$ cat src/rtl/eei_pkg.sv
// Shared execution-environment types used across the pipeline front end.
package eei;

    localparam int XLEN       = 64;
    localparam int INST_BYTES = 4;

    typedef logic [XLEN-1:0] Addr;
    typedef logic [31:0]     Inst;

    // One fetched instruction together with the PC it was read from.
    typedef struct packed {
        Addr pc;
        Inst bits;
    } FetchEntry;

endpackage

$ cat src/rtl/inst_fetcher_fifo.sv
// Generic synchronous FIFO with flush; flush wins over push and pop.
module fifo #(
    parameter int WIDTH = 8,
    parameter int DEPTH = 4
) (
    input  logic                     clk,
    input  logic                     rst,
    input  logic                     flush,
    input  logic                     push,
    input  logic [WIDTH-1:0]         wdata,
    input  logic                     pop,
    output logic [WIDTH-1:0]         rdata,
    output logic [$clog2(DEPTH):0]   count,
    output logic                     empty,
    output logic                     full
);
    localparam int             AW       = $clog2(DEPTH);
    localparam logic [AW:0]    CNT_ONE  = (AW + 1)'(1);
    localparam logic [AW:0]    CNT_FULL = (AW + 1)'(DEPTH);
    localparam logic [AW-1:0]  PTR_ONE  = AW'(1);

    logic [WIDTH-1:0] mem [DEPTH];
    logic [AW-1:0]    wr_ptr;
    logic [AW-1:0]    rd_ptr;
    logic             do_push;
    logic             do_pop;

    assign empty   = (count == '0);
    assign full    = (count == CNT_FULL);
    assign do_push = push && !full && !flush;
    assign do_pop  = pop && !empty && !flush;
    assign rdata   = mem[rd_ptr];

    // Pointer and occupancy bookkeeping.
    always_ff @(posedge clk or negedge rst) begin
        if (!rst) begin
            wr_ptr <= '0;
            rd_ptr <= '0;
            count  <= '0;
        end else if (flush) begin
            wr_ptr <= '0;
            rd_ptr <= '0;
            count  <= '0;
        end else begin
            if (do_push) wr_ptr <= wr_ptr + PTR_ONE;
            if (do_pop)  rd_ptr <= rd_ptr + PTR_ONE;
            case ({do_push, do_pop})
                2'b10:   count <= count + CNT_ONE;
                2'b01:   count <= count - CNT_ONE;
                default: count <= count;
            endcase
        end
    end

    // Storage array; contents are don't-care until written.
    always_ff @(posedge clk) begin
        if (do_push) mem[wr_ptr] <= wdata;
    end

endmodule

$ cat src/rtl/inst_fetcher.sv
// Fetch stage: sequential PC generation, single-outstanding bus requests,
// buffered {pc, inst} hand-off to decode, and flush on redirect.
//
// state | meaning
// REQ   | fetch_pc presented on the bus, waiting for acceptance
// WAIT  | one request accepted, waiting for its read response
module inst_fetcher
    import eei::*;
#(
    parameter int  DEPTH    = 4,
    parameter Addr RESET_PC = 64'h0
) (
    input  logic        clk,
    input  logic        rst,
    output logic        i_membus_valid,
    input  logic        i_membus_ready,
    output logic [63:0] i_membus_addr,
    input  logic        i_membus_rvalid,
    input  logic [31:0] i_membus_rdata,
    output logic        if_valid,
    input  logic        if_ready,
    output logic [63:0] if_pc,
    output logic [31:0] if_inst,
    input  logic        redirect,
    input  logic [63:0] redirect_pc
);
    localparam logic [0:0] REQ  = 1'b0;
    localparam logic [0:0] WAIT = 1'b1;
    localparam int         CW   = $clog2(DEPTH) + 1;

    logic [0:0]    state;
    Addr           fetch_pc;
    Addr           req_pc;
    logic          discard;
    logic          accept;
    logic          push;
    logic          pop;
    FetchEntry     wentry;
    FetchEntry     head;
    logic [CW-1:0] fifo_count;
    logic          fifo_empty;
    logic          fifo_full;
    logic          unused_pc_lsbs;

    // Low PC bits of a redirect target are forced to zero, so never read.
    assign unused_pc_lsbs = ^redirect_pc[1:0];

    // Requests only go out when a slot is guaranteed for the response;
    // rst gating keeps both valids low while reset is held.
    assign i_membus_valid = rst && (state == REQ) && !redirect
                            && (fifo_count < CW'(DEPTH));
    assign i_membus_addr  = fetch_pc;
    assign accept         = i_membus_valid && i_membus_ready;

    assign wentry   = '{pc: req_pc, bits: i_membus_rdata};
    assign push     = (state == WAIT) && i_membus_rvalid && !discard
                      && !redirect && !fifo_full;
    assign if_valid = rst && !fifo_empty && !redirect;
    assign pop      = if_valid && if_ready;
    assign if_pc    = head.pc;
    assign if_inst  = head.bits;

    fifo #(
        .WIDTH ($bits(FetchEntry)),
        .DEPTH (DEPTH)
    ) u_fifo (
        .clk   (clk),
        .rst   (rst),
        .flush (redirect),
        .push  (push),
        .wdata (wentry),
        .pop   (pop),
        .rdata (head),
        .count (fifo_count),
        .empty (fifo_empty),
        .full  (fifo_full)
    );

    // Fetch FSM, PC register and stale-response tracking.
    always_ff @(posedge clk or negedge rst) begin
        if (!rst) begin
            state    <= REQ;
            fetch_pc <= RESET_PC;
            req_pc   <= RESET_PC;
            discard  <= 1'b0;
        end else if (redirect) begin
            fetch_pc <= {redirect_pc[63:2], 2'b00};
            if (state == WAIT) begin
                if (i_membus_rvalid) begin
                    // The outstanding response lands now and is dropped,
                    // so nothing stale remains in flight.
                    state   <= REQ;
                    discard <= 1'b0;
                end else begin
                    discard <= 1'b1;
                end
            end
        end else begin
            case (state)
                REQ: begin
                    if (accept) begin
                        req_pc   <= fetch_pc;
                        fetch_pc <= fetch_pc + Addr'(INST_BYTES);
                        state    <= WAIT;
                    end
                end
                default: begin
                    if (i_membus_rvalid) begin
                        discard <= 1'b0;
                        state   <= REQ;
                    end
                end
            endcase
        end
    end

endmodule
$ cat config.mk
export PLATFORM = ihp-sg13g2
export DESIGN_NAME = inst_fetcher
export DESIGN_NICKNAME = d
export VERILOG_FILES = /design/src/rtl/eei_pkg.sv /design/src/rtl/inst_fetcher_fifo.sv /design/src/rtl/inst_fetcher.sv
export SDC_FILE = /design/constraint.sdc
export NUM_CORES = 1
export LEC_CHECK = 0
export BUFFER_PORTS_ARGS = -buffer_cell sg13g2_buf_2
export CORE_ASPECT_RATIO = 1.1
export CORE_MARGIN = 22
export CORE_UTILIZATION = 60
export CTS_BUF_LIST = sg13g2_buf_2 sg13g2_buf_4 sg13g2_buf_8
export CTS_CLUSTER_SIZE = 4
export DETAILED_ROUTE_END_ITERATION = 6
export GPL_ROUTABILITY_DRIVEN = 0
export GPL_TIMING_DRIVEN = 0
export PLACE_DENSITY = 0.94
export SYNTH_ARGS = -nofsm -noshare
export SYNTH_HDL_FRONTEND = slang
export SYNTH_SLANG_ARGS = --single-unit
$ cat constraint.sdc
create_clock -name clk -period 2.3 [get_ports clk]
set_input_delay 0.46 -clock clk [delete_from_list [all_inputs] [get_ports clk]]
set_output_delay 0.46 -clock clk [all_outputs]
set_load 0.05 [all_outputs]
== Yosys cells after proc, flatten, opt, wreduce, memory -nomap -nowiden ==
Memories as Yosys holds them, arrays and structs flattened.
Index checks and enable logic that the tools add are counted.
W data, S select, Z words.
Storage, ports and cells
  flip-flop bits (word level): 137
  RAM bits: 384
  bits of input ports: 102
  word-level logic and storage cells: 68
  memories: 1
Operators by class
  add/sub/neg operators: 5
  magnitude comparators: 1
  eq/ne operators: 4
  multiplexer cells: 20
  bitwise operators: 2
  reductions and logical operators: 28
Memory list
  u_fifo.mem: depth 4, bits a word 96, rd ports 1, clocked after memory_dff 0, write ports 1, line inst_fetcher_fifo.sv:22  | logic [WIDTH-1:0] mem [DEPTH];
Operators with widths (count)
  $mux W64: 3
  $add A64 B3 Y64 const B: 1
  $logic_and A1 B1 Y1: 15
  $mux W1: 11
  $mux W2: 4
  $reduce_bool A2 Y1: 4
  $pmux W3 S2: 1
  $add A2 B1 Y2 const B: 2
  $logic_not A1 Y1: 4
  $reduce_and A2 Y1: 2
  $add A3 B1 Y3 const B: 1
  $eq A3 B3 Y1 const B: 1
  $logic_not A3 Y1: 1
  $lt A3 B3 Y1 const B: 1
  $mux W3: 1
  $reduce_and A3 Y1: 1
  $reduce_bool A3 Y1: 1
  $sub A3 B1 Y3 const B: 1
  $eq A2 B1 Y1 const B: 1
  $eq A2 B2 Y1 const B: 1
  $ne A2 B2 Y1 const B: 1
  $not A1 Y1: 2

== Longest topological paths before layout ==
Gate-level depths: netlist (run 1).
  depth in word-level cells: 10
  mapped depth: 11

== Modules after synthesis ==
From an unflattened synthesis (run 1), not the netlist that was laid out.
Unflattened totals
  cell total of the unflattened synthesis: 1564
  area total of the unflattened synthesis: 43171.8 µm²
By module, submodules not included
  fifo: times used 1, cells an instance 987, area each 31879.0 µm²
  inst_fetcher: times used 1, cells an instance 577, area each 11292.8 µm²

== Least setup slack after synthesis (run 1) ==
No wires, ideal clock.
  kind: register -> output
  from: reg u_fifo.rd_ptr[0]
  to: out if_pc[43]
  data arrival time: 1304 ps
  path slack: 536 ps
  stages on the path, launching flop included: 5
  buffers on the path: 3
  path through: dfrbpq_1 -> buf_1 -> buf_1 -> buf_1 -> mux4_1
On the way
  word-level cells in the longest chain between the ends: 1
Ends and longest elaborated chain
  start: declaration: line inst_fetcher_fifo.sv:24  | logic [AW-1:0] rd_ptr;
  start signal: assignment: line inst_fetcher_fifo.sv:46  | if (do_pop) rd_ptr <= rd_ptr + PTR_ONE;
  $mem_v2 Z4 W96
  end: declaration: line inst_fetcher.sv:22  | output logic [63:0] if_pc,
No other way between the ends.

== Final worst setup path (run 1) ==
  from: in rst
  to: reg req_pc[6]
On the way
  word-level cells in the longest chain between the ends: 5
Ends and longest elaborated chain
  start: declaration: line inst_fetcher.sv:14  | input logic rst,
  $logic_and A1 B1 Y1 (2 in a row): line inst_fetcher.sv:50  | assign i_membus_valid = rst && (state == REQ) && !redirect
  $logic_and A1 B1 Y1: line inst_fetcher.sv:51  | && (fifo_count < CW'(DEPTH));
  $logic_and A1 B1 Y1: line inst_fetcher.sv:53  | assign accept = i_membus_valid && i_membus_ready;
  $reduce_and A3 Y1 (no source line)
  end signal: assignment: line inst_fetcher.sv:102  | req_pc <= fetch_pc;
  end: declaration: line inst_fetcher.sv:33  | Addr req_pc;
No other way between the ends.
A chain may end at the register's enable or synchronous reset.

==> results of run 1 <==
[kinds of logic after synthesis]
group / count (synthesis)
muxes: 501
and+or+nand+nor: 331
DFF: 509
buffers and inverters: 282
other: 2
AOI/OAI and AO/OA: 155
xor gates and xnor gates: 8
[area by class of cell]
cell class              count  area, sq um
plain buffers             237         2260
clock buffers             177         4170
multi-input cells         995        15600
inverters                  42          229
fillers                  2485        18100
clock inverters             2         12.7
tie cells                 380         2760
repair buffers            377         3320
flip-flops and latches    509        24900
[through the flow]
| step | setup TNS [ps] | std cells |
|---|---|---|
| final | 0 | 2719 |
| after global routing | 0 | 2719 |
| after CTS | 0 | 2719 |
| after detailed placement | -66220 | 2544 |
| after global placement | -130360 | 2421 |
| after floorplan | 0 | 2166 |
[where the power goes]
| part | internal, mW | switching [mW] |
|---|---|---|
| registers | 13.7 | 0.473 |
| logic | 1.78 | 2.86 |
| clock network | 5.64 | 2.99 |
[critical path: stages]
cell	delay [ps]
sg13g2_buf_2	140
sg13g2_buf_1	180
sg13g2_buf_2	180
sg13g2_nor2b_2	200
sg13g2_nand3_1	120
sg13g2_buf_1	150
sg13g2_buf_2	130
sg13g2_buf_2	160
sg13g2_buf_2	130
sg13g2_buf_2	170
sg13g2_buf_2	170
sg13g2_buf_2	180
sg13g2_mux2_1	170
[layout by cell type, fill, tap and decap left out, drive strengths merged, types with 7 or more instances in the layout]
cell and instances:
nor2 44, dfrbpq 509, and4 12, inv 44
nor3 40, nor2b 20, nor4 14, a22oi 31
buf 791, a221oi 11, a21oi 27, tiehi 376
nand3 36, nand3b 7, nand2b 23, mux2 407
mux4 94, o21ai 82, nand4 27, nand2 88
[routing by layer]
layer	vias to the layer above	track usage	part of all wire
Metal1	8372	-	-
Metal2	8948	0.369	0.49
Metal3	1311	0.202	0.38
Metal4	76	0.0348	0.12
Metal5	-	0.000247	0.0045
[state kept, by name, indices dropped and copies added (netlist names)]
signal / cells
u_fifo.rd_ptr: 2
state: 1
u_fifo.mem: 376
i_membus_addr: 62
discard: 1
u_fifo.wr_ptr: 2
req_pc: 62
u_fifo.count: 3
[timing repair]
item / 4_1_cts / 5_1_grt
endpoints found under the setup margin: 185 / 150
hold endpoints to repair: 0 / 0
gates resized for setup: 33 / 13
[cells in the mapped netlist (19+ instances only)]
library cell     number  share of area
sg13g2_nand2b_1      23         0.0048
sg13g2_mux2_1       407           0.17
sg13g2_nor3_1        39         0.0082
sg13g2_buf_4         26         0.0088
sg13g2_a21oi_1       27         0.0057
sg13g2_o21ai_1       82          0.017
sg13g2_a22oi_1       31         0.0078
sg13g2_mux4_1        94          0.083
sg13g2_buf_1        128          0.022
sg13g2_buf_2         73          0.015
sg13g2_inv_1         42         0.0053
sg13g2_nand3_1       36         0.0076
sg13g2_nand4_1       27         0.0068
sg13g2_nor2b_1       19         0.0040
sg13g2_nand2_1       87          0.015
sg13g2_nor2_1        42         0.0071
sg13g2_dfrbpq_1     509           0.58
[path summary, 6_finish.rpt]
kind | endpoint | startpoint | cells past startpoint
min in group asynchronous | req_pc[50]$_DFFE_PN0P_ | rst | 2
setup / recovery | req_pc[6]$_DFFE_PN0P_ | rst | 13
hold / removal | i_membus_addr[2]$_DFFE_PN0P_ | redirect_pc[2] | 3
max in group asynchronous | i_membus_addr[35]$_DFFE_PN0P_ | rst | 4
hold reg to reg | u_fifo.mem[3][88]$_DFFE_PP_ | u_fifo.mem[3][88]$_DFFE_PP_ | 2
setup reg to reg | u_fifo.mem[3][85]$_DFFE_PP_ | u_fifo.count[0]$_DFFE_PN0P_ | 12
==> results.rst, run 1 <==
.. list-table::
   :header-rows: 1

   * - Metric
     - Value
   * - Final #Nets
     - between 2000 and 3000
   * - Routed wire length on Metal4
     - between 10000 and 15000 um
   * - Overall Global Routing Usage
     - 0.146
   * - Flop-to-flop setup slack
     - ~130 ps
   * - Largest net degree at the start of global routing
     - 17
   * - Via-per-instance ratio
     - 6.88
   * - Floorplan core area
     - about 71000 sq um
   * - Arrival time worst endpoint
     - between 2000 and 3000 ps
   * - Final antenna diode count
     - 0
   * - Via count
     - 18700
   * - Failing checks
     - max-fanout violations
   * - Die span in y
     - 325 um
   * - Number of distinct library cells after synthesis
     - 39
   * - Total clock sinks
     - between 500 and 600
   * - Metal2 layer wirelength in the final routing
     - about 55000 um
   * - Inserted Clock Buffers
     - 177
   * - Cell Rows
     - 74
   * - Chip Width
     - 300 um
   * - Ratio of cells with drive above 1 in the final layout
     - 0.217
   * - Setup repair after global routing missed its margin
     - no
   * - Remaining design rule violation count
     - 0
   * - Xor-xnor portion of the synthesized cell area
     - 0.00269
   * - Reg clk slew, reported paths
     - ~30 ps
   * - Area added between synthesis and finish
     - 23.8%
   * - Result of the run
     - complete, but fails checks
   * - Data required time of the worst path
     - between 2000 and 3000 ps
   * - Critical path class
     - in -> reg
   * - Total of hold buffers inserted after clock tree synthesis
     - 0
   * - Fraction of the mapped netlist area in simple logic gates
     - 0.0702
   * - Smallest setup slack after layout
     - approximately 39 ps
   * - Post-layout total power
     - ~27 mW
   * - Cells after synthesis
     - between 1500 and 2000
   * - Post-placement worst setup slack
     - -752 ps
   * - Post-DP HPWL
     - slightly below 80000 um
   * - Layout Skew
     - between 10 and 15 ps
   * - Antenna violations before repair
     - 0
   * - Tightest Hold Check Type
     - in -> reg
   * - Vias in the first global route
     - between 15000 and 20000
   * - Ys Warns
     - 1
   * - Synth Cell Area
     - approximately 43000 sq um
   * - Worst hold margin
     - between 200 and 300 ps
   * - Leakage power summed over all cells
     - ~1600 nW
   * - H-tree lvl count
     - 5
   * - Multiplexer fraction of the synthesized cell area
     - 0.254
   * - Initial cell density of the core
     - 0.603
   * - Combinational family with the most area after synthesis
     - multiplexers
   * - Worst-Margin Slew
     - between 400 and 500 ps
   * - Max Slew Vio Count
     - 0
   * - Post-route core utilization
     - 0.747
   * - Slew margin rel.
     - 0.820
   * - Number of setup violations in the final report
     - 0
   * - Final min period
     - roughly 2300 ps
   * - Final period util
     - 0.983
   * - Worst voltage drop across the vdd grid
     - around 21000 uV
   * - Highest net fanout along the worst path
     - 8
   * - Post-Layout Inst Area
     - roughly 53000 sq um
   * - Metal3 wirelength from detailed routing
     - 43000 um
   * - Max-capacitance violation count
     - 0
   * - Power per cell area
     - 514 nW/um^2
   * - TritonCTS clock tree
     - done
   * - Overall routed net length
     - 112000 um
   * - Dominant register cell in the synthesized netlist
     - sg13g2_dfrbpq_1
   * - Maximum achievable frequency
     - about 440 MHz
   * - Part of the Yosys area used for sequential elements
     - 0.579
   * - Later-pin clock latency in the skew report
     - roughly 410 ps
   * - IO Count
     - around 260
   * - Critical path capture point type
     - flip-flop
   * - Fraction of the mapped netlist area in compound gates
     - 0.0356
   * - Total gr overflow
     - 0
   * - Routed wirelength normalized by instance count
     - 41.2 um
   * - Critical Path Start Type
     - input port
   * - Number of hold violations in the final report
     - 0
   * - Average cell area after synthesis
     - 24.1 sq um
   * - Count of buffers added by post-CTS timing repair for setup
     - 0
   * - Instance area at placement
     - roughly 50000 sq um
   * - Detailed-router iteration count before antenna repair
     - 5
   * - Tapcells
     - 0
   * - Post-route ant nets
     - 0
   * - Clock tree root driver cell
     - sg13g2_buf_8
   * - Maximum number of buffers from clock root to sink
     - 4
   * - Count of buffers inserted at the top-level ports
     - roughly 260
   * - Number of max-fanout violations in the final report
     - 1
   * - Floorplan die area
     - about 100000 sq um
   * - Wire length of the first global-routing pass
     - approximately 160000 um
   * - 1st-iter DRT viols
     - about 1700
   * - Synth Register Bits
     - about 500
No activity file was read; power rests on OpenSTA's default activity.
==> run 2, diff against run 1 <==
==> constraint.sdc (replaced) <==
create_clock -name clk -period 2.3 [get_ports clk]
set_input_delay 0 -clock clk [delete_from_list [all_inputs] [get_ports clk]]
set_output_delay 0 -clock clk [all_outputs]
set_load 0.05 [all_outputs]
==> results.rst, run 2 (same netlist as run 1, synthesis figures left out) <==
.. list-table::
   :header-rows: 1

   * - Metric
     - Value
   * - Maximum number of buffers from clock root to sink
     - 4
   * - Flop-to-flop setup slack
     - 100 ps
   * - Count of buffers added by post-CTS timing repair for setup
     - 0
   * - Result of the run
     - complete, but fails checks
   * - Critical path class
     - reg -> reg
   * - Highest net fanout along the worst path
     - 8
   * - Smallest setup slack after layout
     - just under 100 ps
   * - Remaining design rule violation count
     - 0
   * - Critical Path Start Type
     - flip-flop
   * - Number of hold violations in the final report
     - 0
   * - Reg with most FFs
     - u_fifo.mem
   * - Overall routed net length
     - roughly 120000 um
   * - Metal3 wirelength from detailed routing
     - 44000 um
   * - Final min period
     - between 2000 and 2500 ps
   * - Slew margin rel.
     - 0.789
   * - Tightest Hold Check Type
     - in -> async
   * - Worst-Margin Slew
     - roughly 530 ps
   * - Post-route core utilization
     - 0.768
   * - Inserted Clock Buffers
     - ~180
   * - Failing checks
     - max-fanout violations
   * - Number of max-fanout violations in the final report
     - 1
   * - IO Count
     - roughly 260
   * - Proportion of total power due to net switching
     - 0.236
   * - Metal2 layer wirelength in the final routing
     - slightly below 60000 um
   * - Critical path capture point type
     - flip-flop
   * - 1st-iter DRT viols
     - 1986
   * - Switching Power
     - ~6.5 mW
   * - Sequential share of power
     - 0.511
   * - Routed wirelength normalized by instance count
     - about 43 um
   * - Flip-flop count of the largest register after layout
     - between 300 and 400
   * - Cell Rows
     - 74
   * - Setup repair after global routing missed its margin
     - no
   * - Ratio of cells with drive above 1 in the final layout
     - 0.203
   * - Final antenna diode count
     - 0
   * - Floorplan die area
     - 97400 sq um
   * - Layout Skew
     - 12.2 ps
   * - Combinational power share
     - 0.174
   * - Final #Nets
     - 2920
   * - Arrival time worst endpoint
     - approximately 2500 ps
   * - Floorplan core area
     - 71400 sq um
   * - Via count
     - 19700
   * - Wire length of the first global-routing pass
     - between 150000 and 200000 um
   * - Leakage power summed over all cells
     - approximately 1500 nW
   * - Clock power frac
     - 0.315
   * - Clock tree root driver cell
     - sg13g2_buf_8
   * - Largest net degree at the start of global routing
     - 17
   * - Post-layout total power
     - roughly 28 mW
   * - Post-route ant nets
     - 0
   * - Chip Width
     - ~300 um
   * - Antenna violations before repair
     - 0
   * - Total gr overflow
     - 0
   * - TritonCTS clock tree
     - done
   * - Later-pin clock latency in the skew report
     - 410 ps
   * - Count of buffers inserted at the top-level ports
     - around 260
   * - Reg clk slew, reported paths
     - roughly 20 ps
   * - Vias in the first global route
     - a little under 20000
   * - Initial cell density of the core
     - 0.603
   * - Post-DP HPWL
     - a little under 80000 um
   * - Total clock sinks
     - 509
   * - Internal
     - 21.2 mW
   * - Routed wire length on Metal4
     - approximately 16000 um
   * - Overall Global Routing Usage
     - 0.157
   * - Data required time of the worst path
     - about 2600 ps
   * - Most frequent cells in the layout
     - sg13g2_dfrbpq_1, sg13g2_mux2_1, sg13g2_tiehi, sg13g2_buf_2, sg13g2_buf_1
   * - Die span in y
     - 325 um
   * - Area added between synthesis and finish
     - 27.2%
   * - Via-per-instance ratio
     - roughly 7
   * - Worst voltage drop across the vdd grid
     - roughly 21000 uV
   * - Leading cell type in the layout, fill and taps excluded
     - sg13g2_dfrbpq_1
   * - Post-placement worst setup slack
     - -292 ps
   * - Maximum achievable frequency
     - 454 MHz
   * - Number of setup violations in the final report
     - 0
   * - Detailed-router iteration count before antenna repair
     - 5
   * - Tapcells
     - 0
   * - Power per cell area
     - approximately 500 nW/um^2
   * - Max Slew Vio Count
     - 0
   * - H-tree lvl count
     - 5
   * - Max-capacitance violation count
     - 0
   * - Final period util
     - 0.958
==> run 2: cell count changes in the layout (fill, tap and decap cells not counted), sizes merged <==
| cell | previous run | this run |
|---|---|---|
| buf | 791 | 794 |
| dlygate4sd3 | 0 | 96 |
==> run 2: power by group through the flow <==
| stage | logic [mW] | registers [mW] | clock network [mW] |
|---|---|---|---|
| after floorplan | 3.02 | 14.2 | 0 |
| after global placement | 4.37 | 14.1 | 0 |
| after detailed placement | 4.51 | 14.2 | 0 |
| final | 4.83 | 14.2 | 8.71 |
| after CTS | 4.72 | 14.1 | 8.53 |
| after global routing | 5.03 | 14.2 | 9.02 |
==> run 2: routing by layer <==
metal,up-vias,global-route usage,part of all wire
Metal2,9457,0.401,0.49
Metal3,1572,0.206,0.37
Metal4,81,0.0469,0.14
Metal1,8575,-,-
Metal5,-,0,0.0040
==> run 2: final timing paths <==
path / startpoint / endpoint / depth (start not counted)
min in group clk: redirect / i_membus_addr[27]$_DFFE_PN0P_ / 5
max in group asynchronous: rst / i_membus_addr[35]$_DFFE_PN0P_ / 4
worst max-delay path: u_fifo.count[2]$_DFFE_PN0P_ / req_pc[6]$_DFFE_PN0P_ / 11
worst min register to register: u_fifo.mem[3][88]$_DFFE_PP_ / u_fifo.mem[3][88]$_DFFE_PP_ / 2
worst min-delay path: rst / req_pc[48]$_DFFE_PN0P_ / 2
worst max register to register: u_fifo.count[2]$_DFFE_PN0P_ / req_pc[6]$_DFFE_PN0P_ / 11
==> run 2: metrics by stage <==
stage	hold slack, ps	instance area [sq um]	setup TNS (ps)	instances
global placement	192	48200	-61310	2421
CTS	15.9	54800	0	2819
detailed placement	204	49000	-6540	2544
finish	65.9	54800	0	2818
floorplan	97.0	45800	0	2166
global route	47.2	54800	0	2818
==> run 2: cell type report <==
cell class	instances	area, sq um
plain buffers	240	2280
clock buffers	177	4170
clock inverters	2	12.7
fillers	2342	16600
inverters	42	229
multi-input cells	995	15600
flip-flops and latches	509	24900
tie cells	380	2760
repair buffers	473	4810
==> run 2: repair_timing <==
action                                  in CTS  in global routing
hold buffers                                96                  0
endpoints found under the hold margin      194                  0
resized for setup                            9                  9
pin swaps                                    0                  0
endpoints found under the setup margin      80                133
==> run 2: worst max-delay path: stages (launching register included) <==
cell	delay, ps
sg13g2_dfrbpq_1	170
sg13g2_buf_1	130
sg13g2_nor2_2	100
sg13g2_nand3_1	70
sg13g2_buf_1	160
sg13g2_buf_2	140
sg13g2_buf_1	240
sg13g2_buf_2	170
sg13g2_buf_1	280
sg13g2_buf_2	220
sg13g2_buf_2	210
sg13g2_mux2_1	200
